Note: the PDK is modified. The flow below ran on ASAP7 with modified .lib files, in which the cells' delays, pin capacitances and power were randomly rescaled. The results are therefore not those of the original ASAP7. The other PDK files (.lef, .gds, wire RC) are unchanged.

===== src/rtl/transpose_psum_accumulator_if.sv =====
// rtl/transpose_psum_accumulator_if.sv - partial-sum input and drain output streams of the psum accumulator
interface transpose_psum_accumulator_if #(
    parameter int DW = 16,
    parameter int AW = 5
);
    logic          partial_valid;
    logic [3:0]    col_id;
    logic [DW-1:0] partial_in;
    logic          out_valid;
    logic          out_ready;
    logic [DW-1:0] out_data;
    logic [AW-1:0] out_addr;
    logic          out_last;

    modport master (
        output partial_valid, col_id, partial_in, out_ready,
        input  out_valid, out_data, out_addr, out_last
    );

    modport slave (
        input  partial_valid, col_id, partial_in, out_ready,
        output out_valid, out_data, out_addr, out_last
    );
endinterface


===== src/rtl/transpose_psum_accumulator.sv =====
// rtl/transpose_psum_accumulator.sv - overlap-add row accumulator with saturating drain stream
module transpose_psum_accumulator #(
    parameter int  DW    = 16,
    parameter int  ACC_W = 24,
    parameter int  DEPTH = 32,
    localparam int AW    = $clog2(DEPTH)
) (
    input  logic                          clk,
    input  logic                          rst_n,
    input  logic                          tile_start,
    input  logic [AW-1:0]                 tile_base,
    input  logic                          flush_start,
    transpose_psum_accumulator_if.slave   bus,
    output logic                          busy,
    output logic                          flush_done,
    output logic                          err_drop
);
    typedef enum logic [1:0] {IDLE, ACCUM, FLUSH} state_t;

    localparam logic [AW-1:0] LAST_ADDR = AW'(DEPTH - 1);
    localparam logic signed [ACC_W-1:0] SAT_MAX = {{(ACC_W-DW+1){1'b0}}, {(DW-1){1'b1}}};
    localparam logic signed [ACC_W-1:0] SAT_MIN = {{(ACC_W-DW+1){1'b1}}, {(DW-1){1'b0}}};

    state_t                   state;
    logic [AW-1:0]            base;
    logic [AW-1:0]            ptr;
    logic                     out_valid_q;
    logic signed [ACC_W-1:0]  acc [DEPTH];

    logic [AW-1:0]            eff_base;
    logic [AW-1:0]            wr_addr;
    logic signed [ACC_W-1:0]  addend;
    logic signed [ACC_W-1:0]  rd_val;
    logic [DW-1:0]            sat_val;
    logic                     xfer;

    // A tile_start coinciding with a partial already steers that partial, unless flush wins the cycle
    assign eff_base = (state == ACCUM && tile_start && !flush_start) ? tile_base : base;
    assign wr_addr  = eff_base + AW'(bus.col_id);
    assign addend   = {{(ACC_W-DW){bus.partial_in[DW-1]}}, bus.partial_in};
    assign rd_val   = acc[ptr];
    assign xfer     = out_valid_q && bus.out_ready;

    always_comb begin
        sat_val = rd_val[DW-1:0];
        if (rd_val > SAT_MAX)
            sat_val = SAT_MAX[DW-1:0];
        else if (rd_val < SAT_MIN)
            sat_val = SAT_MIN[DW-1:0];
    end

    assign bus.out_valid = out_valid_q;
    assign bus.out_data  = out_valid_q ? sat_val : '0;
    assign bus.out_addr  = ptr;
    assign bus.out_last  = out_valid_q && (ptr == LAST_ADDR);
    assign busy          = (state != IDLE);

    always_ff @(posedge clk or negedge rst_n) begin
        if (!rst_n) begin
            state       <= IDLE;
            base        <= '0;
            ptr         <= '0;
            out_valid_q <= 1'b0;
            flush_done  <= 1'b0;
            err_drop    <= 1'b0;
            for (int i = 0; i < DEPTH; i++)
                acc[i] <= '0;
        end else begin
            flush_done <= 1'b0;
            if (bus.partial_valid && state != ACCUM)
                err_drop <= 1'b1;
            case (state)
                IDLE: begin
                    if (tile_start) begin
                        base  <= tile_base;
                        state <= ACCUM;
                    end
                end
                ACCUM: begin
                    // Flop-array storage makes the update visible next cycle, so back-to-back hits add fully
                    if (bus.partial_valid)
                        acc[wr_addr] <= acc[wr_addr] + addend;
                    if (flush_start) begin
                        state       <= FLUSH;
                        ptr         <= '0;
                        out_valid_q <= 1'b1;
                    end else if (tile_start) begin
                        base <= tile_base;
                    end
                end
                FLUSH: begin
                    if (xfer) begin
                        acc[ptr] <= '0;
                        if (ptr == LAST_ADDR) begin
                            state       <= IDLE;
                            ptr         <= '0;
                            out_valid_q <= 1'b0;
                            flush_done  <= 1'b1;
                        end else begin
                            ptr <= ptr + AW'(1);
                        end
                    end
                end
                default: begin
                    state       <= IDLE;
                    out_valid_q <= 1'b0;
                end
            endcase
        end
    end
endmodule

===== src/flat_wrapper.sv =====
// flat-port wrapper written by rule: the top's interface ports become plain ports
module transpose_psum_accumulator_flat 
#(
    parameter int  DW    = 16,
    parameter int  ACC_W = 24,
    parameter int  DEPTH = 32,
    localparam int AW    = $clog2(DEPTH)
)
  (clk, rst_n, tile_start, tile_base, flush_start, busy, flush_done, err_drop, bus_partial_valid, bus_col_id, bus_partial_in, bus_out_ready, bus_out_valid, bus_out_data, bus_out_addr, bus_out_last);
  transpose_psum_accumulator_if #(.DW(DW)) bus_i ();
  input  logic clk;
  input  logic rst_n;
  input  logic tile_start;
  input  logic [AW-1:0] tile_base;
  input  logic flush_start;
  output logic busy;
  output logic flush_done;
  output logic err_drop;
  input wire logic [$bits(bus_i.partial_valid)-1:0] bus_partial_valid;
  input wire logic [$bits(bus_i.col_id)-1:0] bus_col_id;
  input wire logic [$bits(bus_i.partial_in)-1:0] bus_partial_in;
  input wire logic [$bits(bus_i.out_ready)-1:0] bus_out_ready;
  output wire logic [$bits(bus_i.out_valid)-1:0] bus_out_valid;
  output wire logic [$bits(bus_i.out_data)-1:0] bus_out_data;
  output wire logic [$bits(bus_i.out_addr)-1:0] bus_out_addr;
  output wire logic [$bits(bus_i.out_last)-1:0] bus_out_last;
  assign bus_i.partial_valid = bus_partial_valid;
  assign bus_i.col_id = bus_col_id;
  assign bus_i.partial_in = bus_partial_in;
  assign bus_i.out_ready = bus_out_ready;
  assign bus_out_valid = bus_i.out_valid;
  assign bus_out_data = bus_i.out_data;
  assign bus_out_addr = bus_i.out_addr;
  assign bus_out_last = bus_i.out_last;
  transpose_psum_accumulator #(.DW(DW), .ACC_W(ACC_W), .DEPTH(DEPTH)) u_core (.clk(clk), .rst_n(rst_n), .tile_start(tile_start), .tile_base(tile_base), .flush_start(flush_start), .bus(bus_i), .busy(busy), .flush_done(flush_done), .err_drop(err_drop));
endmodule

===== config.mk =====
export PLATFORM = asap7
export DESIGN_NAME = transpose_psum_accumulator_flat
export DESIGN_NICKNAME = d
export VERILOG_FILES = /design/src/rtl/transpose_psum_accumulator_if.sv /design/src/rtl/transpose_psum_accumulator.sv /design/src/flat_wrapper.sv
export SDC_FILE = /design/constraint.sdc
export NUM_CORES = 2
export LEC_CHECK = 0
export BUFFER_PORTS_ARGS = -buffer_cell BUFx2_ASAP7_75t_R
export CAP_MARGIN = 20
export CORE_MARGIN = 3
export CORE_UTILIZATION = 40
export CORNER = WC
export DETAILED_ROUTE_END_ITERATION = 7
export PLACE_DENSITY = 0.61
export SLEW_MARGIN = 40
export SYNTH_ARGS = -nofsm -noshare
export SYNTH_HDL_FRONTEND = slang
export SYNTH_SLANG_ARGS = --single-unit
export WC_NLDM_LIB_FILES = /design/modified/asap7sc7p5t_AO_RVT_SS_nldm_211120.lib /design/modified/asap7sc7p5t_INVBUF_RVT_SS_nldm_220122.lib /design/modified/asap7sc7p5t_OA_RVT_SS_nldm_211120.lib /design/modified/asap7sc7p5t_SIMPLE_RVT_SS_nldm_211120.lib /design/modified/asap7sc7p5t_SEQ_RVT_SS_nldm_220123.lib

===== constraint.sdc =====
# times in ps, capacitances in fF
create_clock -name clk -period 1930 [get_ports clk]
set_input_delay 0 -clock clk [delete_from_list [all_inputs] [get_ports clk]]
set_output_delay 0 -clock clk [all_outputs]
set_load 1 [all_outputs]

===== asap7_excerpts/config.mk =====
# Some lines of asap7/config.mk
# A value set with ?= is a default, which the design's own settings replace.
export DONT_USE_CELLS          = *x1p*_ASAP7* *xp*_ASAP7*
export DONT_USE_CELLS          += SDF* ICG*
export PLACE_DENSITY ?= 0.60
export MIN_ROUTING_LAYER       ?= M2
export MIN_CLK_ROUTING_LAYER   ?= M4
export MAX_ROUTING_LAYER       ?= M7

===== asap7_excerpts/tech.lef =====
# Some lines of asap7/lef/asap7_tech_1x_201209.lef
LAYER M2
  TYPE ROUTING ;
  DIRECTION HORIZONTAL ;
  WIDTH 0.018 ;
  PITCH 0.045 0.036 ;
END M2
LAYER M3
  TYPE ROUTING ;
  DIRECTION VERTICAL ;
  PITCH 0.036 ;
  WIDTH 0.018 ;
END M3
LAYER M4
  TYPE ROUTING ;
  DIRECTION HORIZONTAL ;
  PITCH 0.048 ;
  WIDTH 0.024 ;
END M4
LAYER M5
  TYPE ROUTING ;
  DIRECTION VERTICAL ;
  PITCH 0.048 ;
  WIDTH 0.024 ;
END M5
LAYER M6
  TYPE ROUTING ;
  DIRECTION HORIZONTAL ;
  PITCH 0.064 ;
  WIDTH 0.032 ;
END M6
LAYER M7
  TYPE ROUTING ;
  DIRECTION VERTICAL ;
  PITCH 0.064 ;
  WIDTH 0.032 ;
  TYPE ROUTING ;
  DIRECTION VERTICAL ;
END M7
# Some lines of asap7/lef/asap7sc7p5t_28_R_1x_220121a.lef
SITE asap7sc7p5t
  CLASS CORE ;
  SIZE 0.054 BY 0.270 ;
END asap7sc7p5t

===== asap7_excerpts/setRC.tcl =====
# Some lines of asap7/setRC.tcl
# kohm/um and fF/um, for estimates until the routed wires are extracted.
set_layer_rc -layer M2 -resistance 4.62311E-02 -capacitance 1.84542E-01
set_layer_rc -layer M3 -resistance 3.63251E-02 -capacitance 1.53955E-01
set_layer_rc -layer M4 -resistance 2.03083E-02 -capacitance 1.89434E-01
set_layer_rc -layer M5 -resistance 1.93005E-02 -capacitance 1.71593E-01
set_layer_rc -layer M6 -resistance 1.18619E-02 -capacitance 1.76146E-01
set_layer_rc -layer M7 -resistance 1.25311E-02 -capacitance 1.47030E-01
set_wire_rc -signal -resistance 3.23151E-02 -capacitance 1.73323E-01
set_wire_rc -clock -resistance 5.13971E-02 -capacitance 1.44549E-01

===== asap7_excerpts/modified/cells.lib =====
/* Modified .lib (not the original ASAP7 values) */
/* An excerpt, not the whole library; the values are the modified ones that the flow read. Cells:
   for some kinds of gate, the type with the most total area after synthesis. It also covers part of
   the worst setup path after synthesis. Delay tables are given for some arcs of that path, cut to
   the rows and columns near its slews and loads. Where several tables fit an arc's edges, the
   slowest sets its delay; tables that set no delay on this path are left out. Further tables are
   examples, with their first few index points only. All files have the units and conditions of the
   first. Other cells, attributes and tables are omitted. */
/* /design/modified/asap7sc7p5t_AO_RVT_SS_nldm_211120.lib (modified) */
library (asap7sc7p5t_AO_RVT_SS_nldm_211120) {
  delay_model : table_lookup;
  capacitive_load_unit (1,ff);
  leakage_power_unit : "1pW";
  time_unit : "1ps";
  voltage_unit : "1V";
  nom_voltage : 0.63;
  lu_table_template (delay_template_7x7_x1) {
    variable_1 : input_net_transition;
    variable_2 : total_output_net_capacitance;
  }
  cell (AO21x1_ASAP7_75t_R) {
    area : 0.08748;
    leakage_power () {
      value : 973.298;
    }
    pin (Y) {
      direction : output;
      function : "(A1 * A2) + (B)";
    }
    pin (A1) {
      direction : input;
      capacitance : 0.339574;
    }
    pin (A2) {
      direction : input;
      capacitance : 0.348646;
    }
    pin (B) {
      direction : input;
      capacitance : 0.349233;
    }
  }
  cell (AOI21x1_ASAP7_75t_R) {
    area : 0.11664;
    pin (Y) {
      direction : output;
      function : "(!A1 * !B) + (!A2 * !B)";
      timing () {
        related_pin : "A2";
        timing_sense : negative_unate;
        timing_type : combinational;
        cell_fall (delay_template_7x7_x1) {
          index_1 ("10, 20, 40");
          index_2 ("1.44, 2.88, 5.76");
          values ( \
            "14.908, 21.0764, 33.2834", \
            "17.4917, 23.6793, 35.9215", \
            "21.8648, 28.7633, 41.0854" \
          );
        }
      }
    }
    pin (A1) {
      direction : input;
      capacitance : 0.679437;
    }
    pin (A2) {
      direction : input;
      capacitance : 0.584332;
    }
    pin (B) {
      direction : input;
      capacitance : 0.703791;
    }
  }
}
/* /design/modified/asap7sc7p5t_INVBUF_RVT_SS_nldm_220122.lib (modified) */
library (asap7sc7p5t_INVBUF_RVT_SS_nldm_211120) {
  lu_table_template (delay_template_7x7_x1) {
    variable_1 : input_net_transition;
    variable_2 : total_output_net_capacitance;
  }
  power_lut_template (power_template_7x7_x1) {
    variable_1 : input_transition_time;
    variable_2 : total_output_net_capacitance;
  }
  cell (BUFx2_ASAP7_75t_R) {
    area : 0.0729;
    leakage_power () {
      value : 924.091;
    }
    pin (Y) {
      direction : output;
      function : "A";
      timing () {
        related_pin : "A";
        timing_sense : positive_unate;
        timing_type : combinational;
        cell_fall (delay_template_7x7_x1) {
          index_1 ("20, 40");
          index_2 ("1.44, 2.88, 5.76, 11.52");
          values ( \
            "32.9584, 37.607, 45.5072, 60.0092", \
            "39.9892, 44.6455, 52.5143, 66.8659" \
          );
        }
      }
      internal_power () {
        related_pin : "A";
        rise_power (power_template_7x7_x1) {
          index_1 ("5, 10, 20");
          index_2 ("1.44, 2.88, 5.76");
          values ( \
            "0.10407, 0.10881, 0.11252", \
            "0.102631, 0.107212, 0.110962", \
            "0.0994658, 0.103348, 0.107306" \
          );
        }
      }
    }
    pin (A) {
      direction : input;
      capacitance : 0.410265;
    }
  }
  cell (INVx1_ASAP7_75t_R) {
    area : 0.04374;
    leakage_power () {
      value : 410.152;
    }
    pin (Y) {
      direction : output;
      function : "!A";
      timing () {
        related_pin : "A";
        timing_sense : negative_unate;
        timing_type : combinational;
        cell_rise (delay_template_7x7_x1) {
          index_1 ("20, 40, 80, 160");
          index_2 ("0.72, 1.44, 2.88, 5.76");
          values ( \
            "14.6016, 19.2276, 28.143, 45.7953", \
            "19.361, 25.7532, 35.4296, 53.1329", \
            "25.6607, 34.5614, 47.927, 67.717", \
            "33.6098, 45.9466, 64.622, 92.372" \
          );
        }
      }
    }
    pin (A) {
      direction : input;
      capacitance : 0.44565;
    }
  }
}
/* /design/modified/asap7sc7p5t_OA_RVT_SS_nldm_211120.lib (modified) */
library (asap7sc7p5t_OA_RVT_SS_nldm_211120) {
  lu_table_template (delay_template_7x7_x1) {
    variable_1 : input_net_transition;
    variable_2 : total_output_net_capacitance;
  }
  power_lut_template (power_template_7x7_x1) {
    variable_1 : input_transition_time;
    variable_2 : total_output_net_capacitance;
  }
  cell (OAI22x1_ASAP7_75t_R) {
    area : 0.1458;
    leakage_power () {
      value : 1228.66;
    }
    pin (Y) {
      direction : output;
      function : "(!A1 * !A2) + (!B1 * !B2)";
      timing () {
        related_pin : "A1";
        timing_sense : negative_unate;
        timing_type : combinational;
        when : "(!A2 * B1 * !B2)";
        cell_rise (delay_template_7x7_x1) {
          index_1 ("10, 20, 40, 80");
          index_2 ("0.72, 1.44");
          values ( \
            "13.9193, 17.9605", \
            "15.8936, 19.915", \
            "19.1339, 23.7581", \
            "23.5693, 29.2727" \
          );
        }
      }
      internal_power () {
        related_pin : "B2";
        when : "(!A1 * A2 * !B1)";
        rise_power (power_template_7x7_x1) {
          index_1 ("5, 10");
          index_2 ("0.72, 1.44, 2.88");
          values ( \
            "0.204512, 0.20516, 0.205737", \
            "0.202018, 0.202349, 0.203755" \
          );
        }
      }
    }
    pin (A1) {
      direction : input;
      capacitance : 0.690461;
    }
    pin (A2) {
      direction : input;
      capacitance : 0.787353;
    }
    pin (B1) {
      direction : input;
      capacitance : 0.630122;
    }
    pin (B2) {
      direction : input;
      capacitance : 0.726929;
    }
  }
}
/* /design/modified/asap7sc7p5t_SIMPLE_RVT_SS_nldm_211120.lib (modified) */
library (asap7sc7p5t_SIMPLE_RVT_SS_nldm_211120) {
  lu_table_template (delay_template_7x7_x1) {
    variable_1 : input_net_transition;
    variable_2 : total_output_net_capacitance;
  }
  cell (AND2x2_ASAP7_75t_R) {
    area : 0.08748;
    leakage_power () {
      value : 790.461;
    }
    pin (Y) {
      direction : output;
      function : "(A * B)";
      timing () {
        related_pin : "A";
        timing_sense : positive_unate;
        timing_type : combinational;
        cell_rise (delay_template_7x7_x1) {
          index_1 ("5, 10");
          index_2 ("1.44, 2.88");
          values ( \
            "35.6978, 42.8556", \
            "37.4967, 44.651" \
          );
        }
      }
    }
    pin (A) {
      direction : input;
      capacitance : 0.411696;
    }
    pin (B) {
      direction : input;
      capacitance : 0.451157;
    }
  }
  cell (FAx1_ASAP7_75t_R) {
    area : 0.20412;
    pin (CON) {
      direction : output;
      function : "(!A * !B) + (!A * !CI) + (!B * !CI)";
    }
    pin (SN) {
      direction : output;
      function : "(A * B * !CI) + (A * !B * CI) + (!A * B * CI) + (!A * !B * !CI)";
      timing () {
        related_pin : "CON";
        timing_sense : negative_unate;
        timing_type : combinational_fall;
        when : "(A * B * !CI)";
        cell_fall (delay_template_7x7_x1) {
          index_1 ("80, 160");
          index_2 ("0.72, 1.44");
          values ( \
            "40.365, 51.0481", \
            "53.4149, 68.4088" \
          );
        }
      }
    }
    pin (A) {
      direction : input;
      capacitance : 1.27788;
    }
    pin (B) {
      direction : input;
      capacitance : 1.39823;
    }
    pin (CI) {
      direction : input;
      capacitance : 1.06104;
    }
  }
  cell (MAJx2_ASAP7_75t_R) {
    area : 0.13122;
    leakage_power () {
      value : 1506.76;
    }
    pin (Y) {
      direction : output;
      function : "(A * B) + (A * C) + (B * C)";
    }
    pin (A) {
      direction : input;
      capacitance : 0.422469;
    }
    pin (B) {
      direction : input;
      capacitance : 0.795135;
    }
    pin (C) {
      direction : input;
      capacitance : 0.670792;
    }
  }
  cell (NAND2x1_ASAP7_75t_R) {
    area : 0.08748;
    leakage_power () {
      value : 479.353;
    }
    pin (Y) {
      direction : output;
      function : "(!A) + (!B)";
      timing () {
        related_pin : "A";
        timing_sense : negative_unate;
        timing_type : combinational;
        cell_rise (delay_template_7x7_x1) {
          index_1 ("10, 20, 40");
          index_2 ("0.72, 1.44");
          values ( \
            "25.8018, 33.2367", \
            "31.2962, 38.686", \
            "41.6528, 50.1161" \
          );
        }
      }
    }
    pin (A) {
      direction : input;
      capacitance : 0.813911;
    }
    pin (B) {
      direction : input;
      capacitance : 0.813511;
    }
  }
  cell (NOR2x1_ASAP7_75t_R) {
    area : 0.08748;
    leakage_power () {
      value : 513.961;
    }
    pin (Y) {
      direction : output;
      function : "(!A * !B)";
      timing () {
        related_pin : "A";
        timing_sense : negative_unate;
        timing_type : combinational;
        cell_rise (delay_template_7x7_x1) {
          index_1 ("5, 10, 20");
          index_2 ("0.72, 1.44");
          values ( \
            "13.8053, 18.4089", \
            "15.421, 20.0588", \
            "18.2182, 22.8906" \
          );
        }
      }
    }
    pin (A) {
      direction : input;
      capacitance : 0.629937;
    }
    pin (B) {
      direction : input;
      capacitance : 0.640288;
    }
  }
  cell (OR3x1_ASAP7_75t_R) {
    area : 0.08748;
    leakage_power () {
      value : 648.94;
    }
    pin (Y) {
      direction : output;
      function : "(A) + (B) + (C)";
    }
    pin (A) {
      direction : input;
      capacitance : 0.455819;
    }
    pin (B) {
      direction : input;
      capacitance : 0.424049;
    }
    pin (C) {
      direction : input;
      capacitance : 0.424482;
    }
  }
  cell (OR4x1_ASAP7_75t_R) {
    area : 0.10206;
    pin (Y) {
      direction : output;
      function : "(A) + (B) + (C) + (D)";
      timing () {
        related_pin : "A";
        timing_sense : positive_unate;
        timing_type : combinational;
        cell_rise (delay_template_7x7_x1) {
          index_1 ("20, 40, 80");
          index_2 ("0.72, 1.44, 2.88");
          values ( \
            "23.5207, 28.1805, 37.0325", \
            "28.765, 33.4847, 42.3845", \
            "35.7933, 40.5371, 49.5551" \
          );
        }
      }
    }
    pin (A) {
      direction : input;
      capacitance : 0.45981;
    }
    pin (B) {
      direction : input;
      capacitance : 0.4232;
    }
    pin (C) {
      direction : input;
      capacitance : 0.419858;
    }
    pin (D) {
      direction : input;
      capacitance : 0.435705;
    }
  }
  cell (TIEHIx1_ASAP7_75t_R) {
    area : 0.04374;
    leakage_power () {
      value : 0.451408;
    }
    pin (H) {
      direction : output;
      function : "1";
    }
  }
  cell (XNOR2x2_ASAP7_75t_R) {
    area : 0.16038;
    leakage_power () {
      value : 1508.78;
    }
    pin (Y) {
      direction : output;
      function : "(A * B) + (!A * !B)";
      timing () {
        related_pin : "B";
        timing_sense : positive_unate;
        timing_type : combinational;
        when : "A";
        cell_fall (delay_template_7x7_x1) {
          index_1 ("5, 10, 20, 40");
          index_2 ("5.76, 11.52, 23.04");
          values ( \
            "44.6172, 57.2573, 80.7114", \
            "45.6514, 58.2931, 81.7725", \
            "47.5355, 60.1856, 83.6646", \
            "51.2775, 63.9497, 87.4104" \
          );
        }
      }
    }
    pin (A) {
      direction : input;
      capacitance : 0.893169;
    }
    pin (B) {
      direction : input;
      capacitance : 0.850203;
    }
  }
}
/* /design/modified/asap7sc7p5t_SEQ_RVT_SS_nldm_220123.lib (modified) */
library (asap7sc7p5t_SEQ_RVT_SS_nldm_220123) {
  lu_table_template (delay_template_7x7) {
    variable_1 : input_net_transition;
    variable_2 : total_output_net_capacitance;
  }
  power_lut_template (passive_power_template_7x1) {
    variable_1 : input_transition_time;
  }
  cell (DFFASRHQNx1_ASAP7_75t_R) {
    area : 0.37908;
    leakage_power () {
      value : 2562.81;
    }
    pin (QN) {
      direction : output;
      function : "IQN";
      timing () {
        related_pin : "CLK";
        timing_sense : non_unate;
        timing_type : rising_edge;
        cell_fall (delay_template_7x7) {
          index_1 ("5, 10");
          index_2 ("0.72, 1.44, 2.88");
          values ( \
            "91.5936, 102.256, 118.439", \
            "93.6822, 104.369, 120.555" \
          );
        }
      }
    }
    pin (CLK) {
      direction : input;
      capacitance : 0.407943;
      internal_power () {
        when : "(!D * !RESETN * !SETN * !QN)";
        rise_power (passive_power_template_7x1) {
          index_1 ("5, 10");
          values ( \
            "0.169814, 0.168557" \
          );
        }
      }
    }
    pin (D) {
      direction : input;
      capacitance : 0.496142;
    }
    pin (RESETN) {
      direction : input;
      capacitance : 0.661783;
    }
    pin (SETN) {
      direction : input;
      capacitance : 0.964825;
    }
    ff (IQN,IQNN) {
      clear : "!SETN";
      clocked_on : "CLK";
      next_state : "!D";
      preset : "!RESETN";
    }
  }
}

The following results are with the modified .lib, not the original.
# The excerpt's cells in the synthesized netlist

Cells by type:

| cell                          | number | area of all instances (µm²) |
|---|---|---|
| DFFASRHQNx1                   | 783    | 296.820 |
| OAI22x1                       | 723    | 105.413 |
| BUFx2                         | 609    | 44.396 |
| NAND2x1                       | 483    | 42.253 |
| AO21x1                        | 321    | 28.081 |
| INVx1                         | 426    | 18.633 |
| OR3x1                         | 172    | 15.047 |
| AND2x2                        | 169    | 14.784 |
| OR4x1                         | 70     | 7.144 |
| NOR2x1                        | 76     | 6.648 |
| XNOR2x2                       | 36     | 5.774 |
| AOI21x1                       | 23     | 2.683 |
| MAJx2                         | 16     | 2.100 |
| FAx1                          | 2      | 0.408 |
| TIEHIx1                       | 1      | 0.044 |
| types not in the excerpt (34) | 1,565  | 184.014 |
| all cells                     | 5,475  | 774.242 |

# Cell delays on the worst setup path before layout

Ideal clock, no wire load.

Path type: reg-to-reg
Launch clock arrival: 0.0 ps

Arc by arc:

| cell             | arc       | edges        | slew at the input (ps) | output load (fF) | arc delay (ps) | arrival at the output (ps) |
|---|---|---|---|---|---|---|
| DFFASRHQNx1      | CLK -> QN | rise -> fall | 0.0                    | 2.69             | 114.2          | 114.2 |
| INVx1            | A -> Y    | fall -> rise | 66.3                   | 3.53             | 48.0           | 162.2 |
| OR4x1            | A -> Y    | rise -> rise | 62.0                   | 1.43             | 37.3           | 199.4 |
| AO211x2          | A2 -> Y   | rise -> rise | 24.9                   | 2.15             | 44.9           | 244.3 |
| INVx1            | A -> Y    | rise -> fall | 25.5                   | 2.23             | 22.1           | 266.4 |
| BUFx2            | A -> Y    | fall -> fall | 26.3                   | 3.71             | 42.1           | 308.5 |
| BUFx2            | A -> Y    | fall -> fall | 25.9                   | 3.67             | 41.8           | 350.3 |
| BUFx2            | A -> Y    | fall -> fall | 25.7                   | 4.29             | 43.5           | 393.8 |
| BUFx3            | A -> Y    | fall -> fall | 28.6                   | 4.23             | 39.1           | 432.9 |
| BUFx2            | A -> Y    | fall -> fall | 21.8                   | 4.88             | 43.7           | 476.6 |
| FAx1             | CI -> CON | fall -> rise | 31.3                   | 3.41             | 88.8           | 565.4 |
| FAx1             | CON -> SN | rise -> fall | 159.1                  | 0.86             | 56.1           | 621.5 |
| [... 8 more ...] | n/a       | n/a          | n/a                    | n/a              | n/a            | n/a |
| NAND2x1          | A -> Y    | fall -> rise | 22.9                   | 1.06             | 36.4           | 971.6 |
| FAx1             | CI -> CON | rise -> fall | 42.4                   | 1.21             | 46.4           | 1,018.1 |
| INVx1            | A -> Y    | fall -> rise | 57.0                   | 0.79             | 22.8           | 1,040.8 |
| MAJx2            | B -> Y    | rise -> rise | 27.0                   | 0.67             | 49.2           | 1,090.0 |
| MAJx2            | C -> Y    | rise -> rise | 18.7                   | 2.07             | 49.9           | 1,139.9 |
| AO211x2          | A1 -> Y   | rise -> rise | 30.8                   | 0.58             | 42.0           | 1,181.9 |
| AOI21x1          | A2 -> Y   | rise -> fall | 14.8                   | 1.83             | 17.8           | 1,199.8 |
| OA221x2          | B2 -> Y   | fall -> fall | 26.5                   | 2.19             | 47.8           | 1,247.6 |
| OA21x2           | A1 -> Y   | fall -> fall | 21.0                   | 0.77             | 31.2           | 1,278.8 |
| XNOR2x2          | B -> Y    | fall -> fall | 12.1                   | 5.94             | 46.4           | 1,325.3 |
| BUFx3            | A -> Y    | fall -> fall | 33.4                   | 6.90             | 45.8           | 1,371.1 |
| OAI22x1          | A1 -> Y   | fall -> rise | 30.3                   | 0.50             | 16.2           | 1,387.3 |

Arrival time: 1,387.3 ps
Required time: 1,885.1 ps
Path slack: 497.8 ps

The following results are with the modified .lib, not the original.
==> results.toml <==
[status]
outcome = "finished, final reports clean"

[setup_path]
worst_setup_path_end_kind = "register"
crit_end = "u_core.acc[308]"
rr_startpoint = "u_core.state[0]"
rr_worst_depth = 28
path_depth = 28
worstPathMaxFanout = 14
crit_slowest_cell = "DFFASRHQNx1"
crit_start = "u_core.state[0]"
cp.required_ps = 2014
crit_family = "buffers and inverters"
cpPeakStageDelay_ps = 159
rrSetupSlack_ps = 248
r2r-end = "u_core.acc[308]"
path_class = "register to register"
worst_ep_arrival_time_ps = 1765
start_kind = "register"
worst-path-buf-inv = 12

[timing]
skew_ps = 18.03
max_freq_mhz = 594.6
timing.final.crit_period_ps = 1682
hold_viol_final = 0
worst_slack_ps = 248.2
finalSetupTns_ps = 0
finalMaxSlewViolations = 0
min_period_over_period_pct = 87.14
rsz0062_at_grt = "no"
finalSetupViolations = 0
relSlewSlack_pct = 37.32
worstMarginPinSlew_ps = 200.6

[clock_tree]
cts.sinks = 783
cts_made_buffers = 55
cts.htree.levels = 2
ctsRootBufferMaster = "BUFx16f"
clk_latency_ps = 132
cts_max_path_buffers = 3
tritoncts = "built"
clkTransAtPathRegs_ps = 20

[logic_synthesis]
avgSynthCellArea_um2 = 0.1414
synth-seq-cells = 783
syn-cell-area_um2 = 774.2
ys_seq_area_share_pct = 38.34
yosys_warnings = 1
ys.flop_type = "DFFASRHQNx1"
synthCells = 5475
async_flop_share_pct = 100.0
synth.distinct_cells = 49

[run]
max-cap-violations = 0

[routing]
vias_per_cell = 10.07
firstDrtPassIters = 4
wl_um = 29000
wl_per_cell_um = 4.389
drt_iter0_drc = 1970
postRouteAntennaNets = 0
via_count = 66500
drc = 0

[placement]
dp_cells = 6363
post-dp-hpwl_um = 18700
place_worst_setup_slack_ps = 195.1
place_area_um2 = 819.7
io_buffers = 56
place_congestion = 0.6143

[final_layout]
drive_gt1_share_pct = 29.48
finalInstanceArea_um2 = 870.0
fin_nets = 6189
syn2layout_area_growth_pct = 12.37
antennaDiodeCount = 0
layout.cells.non_filler = 6606

[global_route]
grt_pass1_wl_um = 39190
gr-usage-all-layers_pct = 13.24
grt_pass1_vias = 53150
grt_overflow = 0
grt_start_max_net_pins = 116

[min_path]
hp-class = "input port to register"

[floorplan]
core_um2 = 1923
ios = 57
rows = 162
die_y_um = 50.00
dieArea_um2 = 2500
initial_core_util_pct = 40.27
chipWidth_um = 50.00
-- logic make-up (layout without fill, tap and decap cells) --
| group | count (synthesis) | count (layout) | share of synthesized area (%) |
|---|---|---|---|
| AOI/OAI and AO/OA | 2264 | 2264 | 36.56 |
| and+or+nand+nor | 1273 | 1273 | 14.88 |
| buffers and inverters | 1086 | 1029 | 8.847 |
| DFF | 783 | 783 | 38.34 |
| xor gates and xnor gates | 50 | 50 | 1.038 |
| adders and majority gates | 18 | 18 | 0.3239 |
| other | 1 | 783 | 0.005649 |
-- layout by cell type, fill, tap and decap left out, drive strengths merged, types with 25 or more instances in the layout --
master / instances
AO221: 47
OAI21: 135
NAND2: 483
AO211: 50
OR4: 70
TIEHI: 783
XNOR2: 37
OR3: 203
OR5: 25
AND3: 149
OA211: 589
DFFASRHQN: 783
INV: 464
AND2: 170
AOI22: 47
NOR2: 76
OA21: 254
OAI22: 723
AO21: 323
BUF: 564
AND4: 64
-- Yosys cell counts, drive strengths merged (2+ instances only) --
master	n	area share (%)
AO21	323	3.7
OR5	25	0.38
AO32	23	0.35
OA221	3	0.090
AND2	170	1.9
OA21	254	3.3
OA31	5	0.14
XOR2	13	0.27
INV	428	2.4
OA222	3	0.068
BUF	658	6.4
XNOR2	37	0.77
NAND3	2	0.041
NOR3	3	0.062
OA211	589	8.9
OR2	18	0.20
AND3	149	1.7
NOR2	76	0.86
AO22	22	0.37
AOI21	23	0.35
AO31	3	0.090
AO222	5	0.11
AO221	47	0.89
DFFASRHQN	783	38
FA	2	0.053
OAI22	723	14
OAI21	135	2.0
AND4	64	0.85
AO211	50	1.5
OR3	203	2.4
NAND2	483	5.5
OR4	70	0.92
OA22	3	0.056
AOI22	47	0.89
AND5	10	0.15
AOI211	5	0.11
MAJ	16	0.27
-- worst register-to-register path: cells and delay by family (launching register included) --
family | cells | stage delay, ps
simple gates | 6 | 455
compound gates | 7 | 288
xor+xnor | 2 | 116
flops | 1 | 159
buf+inv | 12 | 563
fa+ha+maj | 1 | 59
-- flip-flops by register name (all words and copies together), names as in the netlist --
signal and flops:
u_core.bus.out_addr 5, u_core.bus.out_valid 1, u_core.err_drop 1, u_core.acc 768, u_core.state 2, u_core.flush_done 1, u_core.base 5
-- how the worst min path moves through the flow --
| stage | startpoint | cells past startpoint | endpoint | slack (ps) |
|---|---|---|---|---|
| floorplan | rst_n | 0 | u_core.acc[0] | -32 |
| global placement | rst_n | 1 | u_core.acc[36] | 20 |
| detailed placement | rst_n | 1 | u_core.acc[84] | 21 |
| CTS | bus_partial_in[12] | 5 | u_core.acc[684] | 0.005 |
| global route | bus_partial_in[12] | 5 | u_core.acc[660] | 6 |
| finish | bus_out_ready | 5 | u_core.bus.out_addr[0] | 13 |
-- area by class of cell --
cell class | instances | area (um2)
fillers | 9287 | 1053
repair buffers | 500 | 71.62
multi-input cells | 3605 | 409.2
flip-flops and latches | 783 | 296.8
well taps | 406 | 11.84
inverters | 428 | 18.91
clock inverters | 37 | 3.324
clock buffers | 64 | 24.13
tie cells | 783 | 34.25
-- stage by stage --
stage | hold WS [ps] | utilization (%)
after CTS | 0.005065 | 44.31
after detailed placement | 20.66 | 42.63
after global routing | 5.997 | 45.25
after global placement | 20.46 | 41.25
after floorplan | -32.20 | -
final | 12.58 | 45.25
-- metal layers --
layer	vias to the layer above	wire [um]	GRT usage (%)
M1	20580	-	-
M2	37830	8800	28.92
M3	7415	13960	26.68
M4	648	5284	6.149
M5	20	924	2.871
M6	2	18	0
M7	-	5	0.02206
-- what timing repair did --
action	CTS	global route
setup buffers	0	0
hold endpoints to repair	367	64
hold buffers	66	8
Power is left out: the tool's default activity adds up to more than one toggle a clock period on the data nets, which glitch-free logic cannot reach.
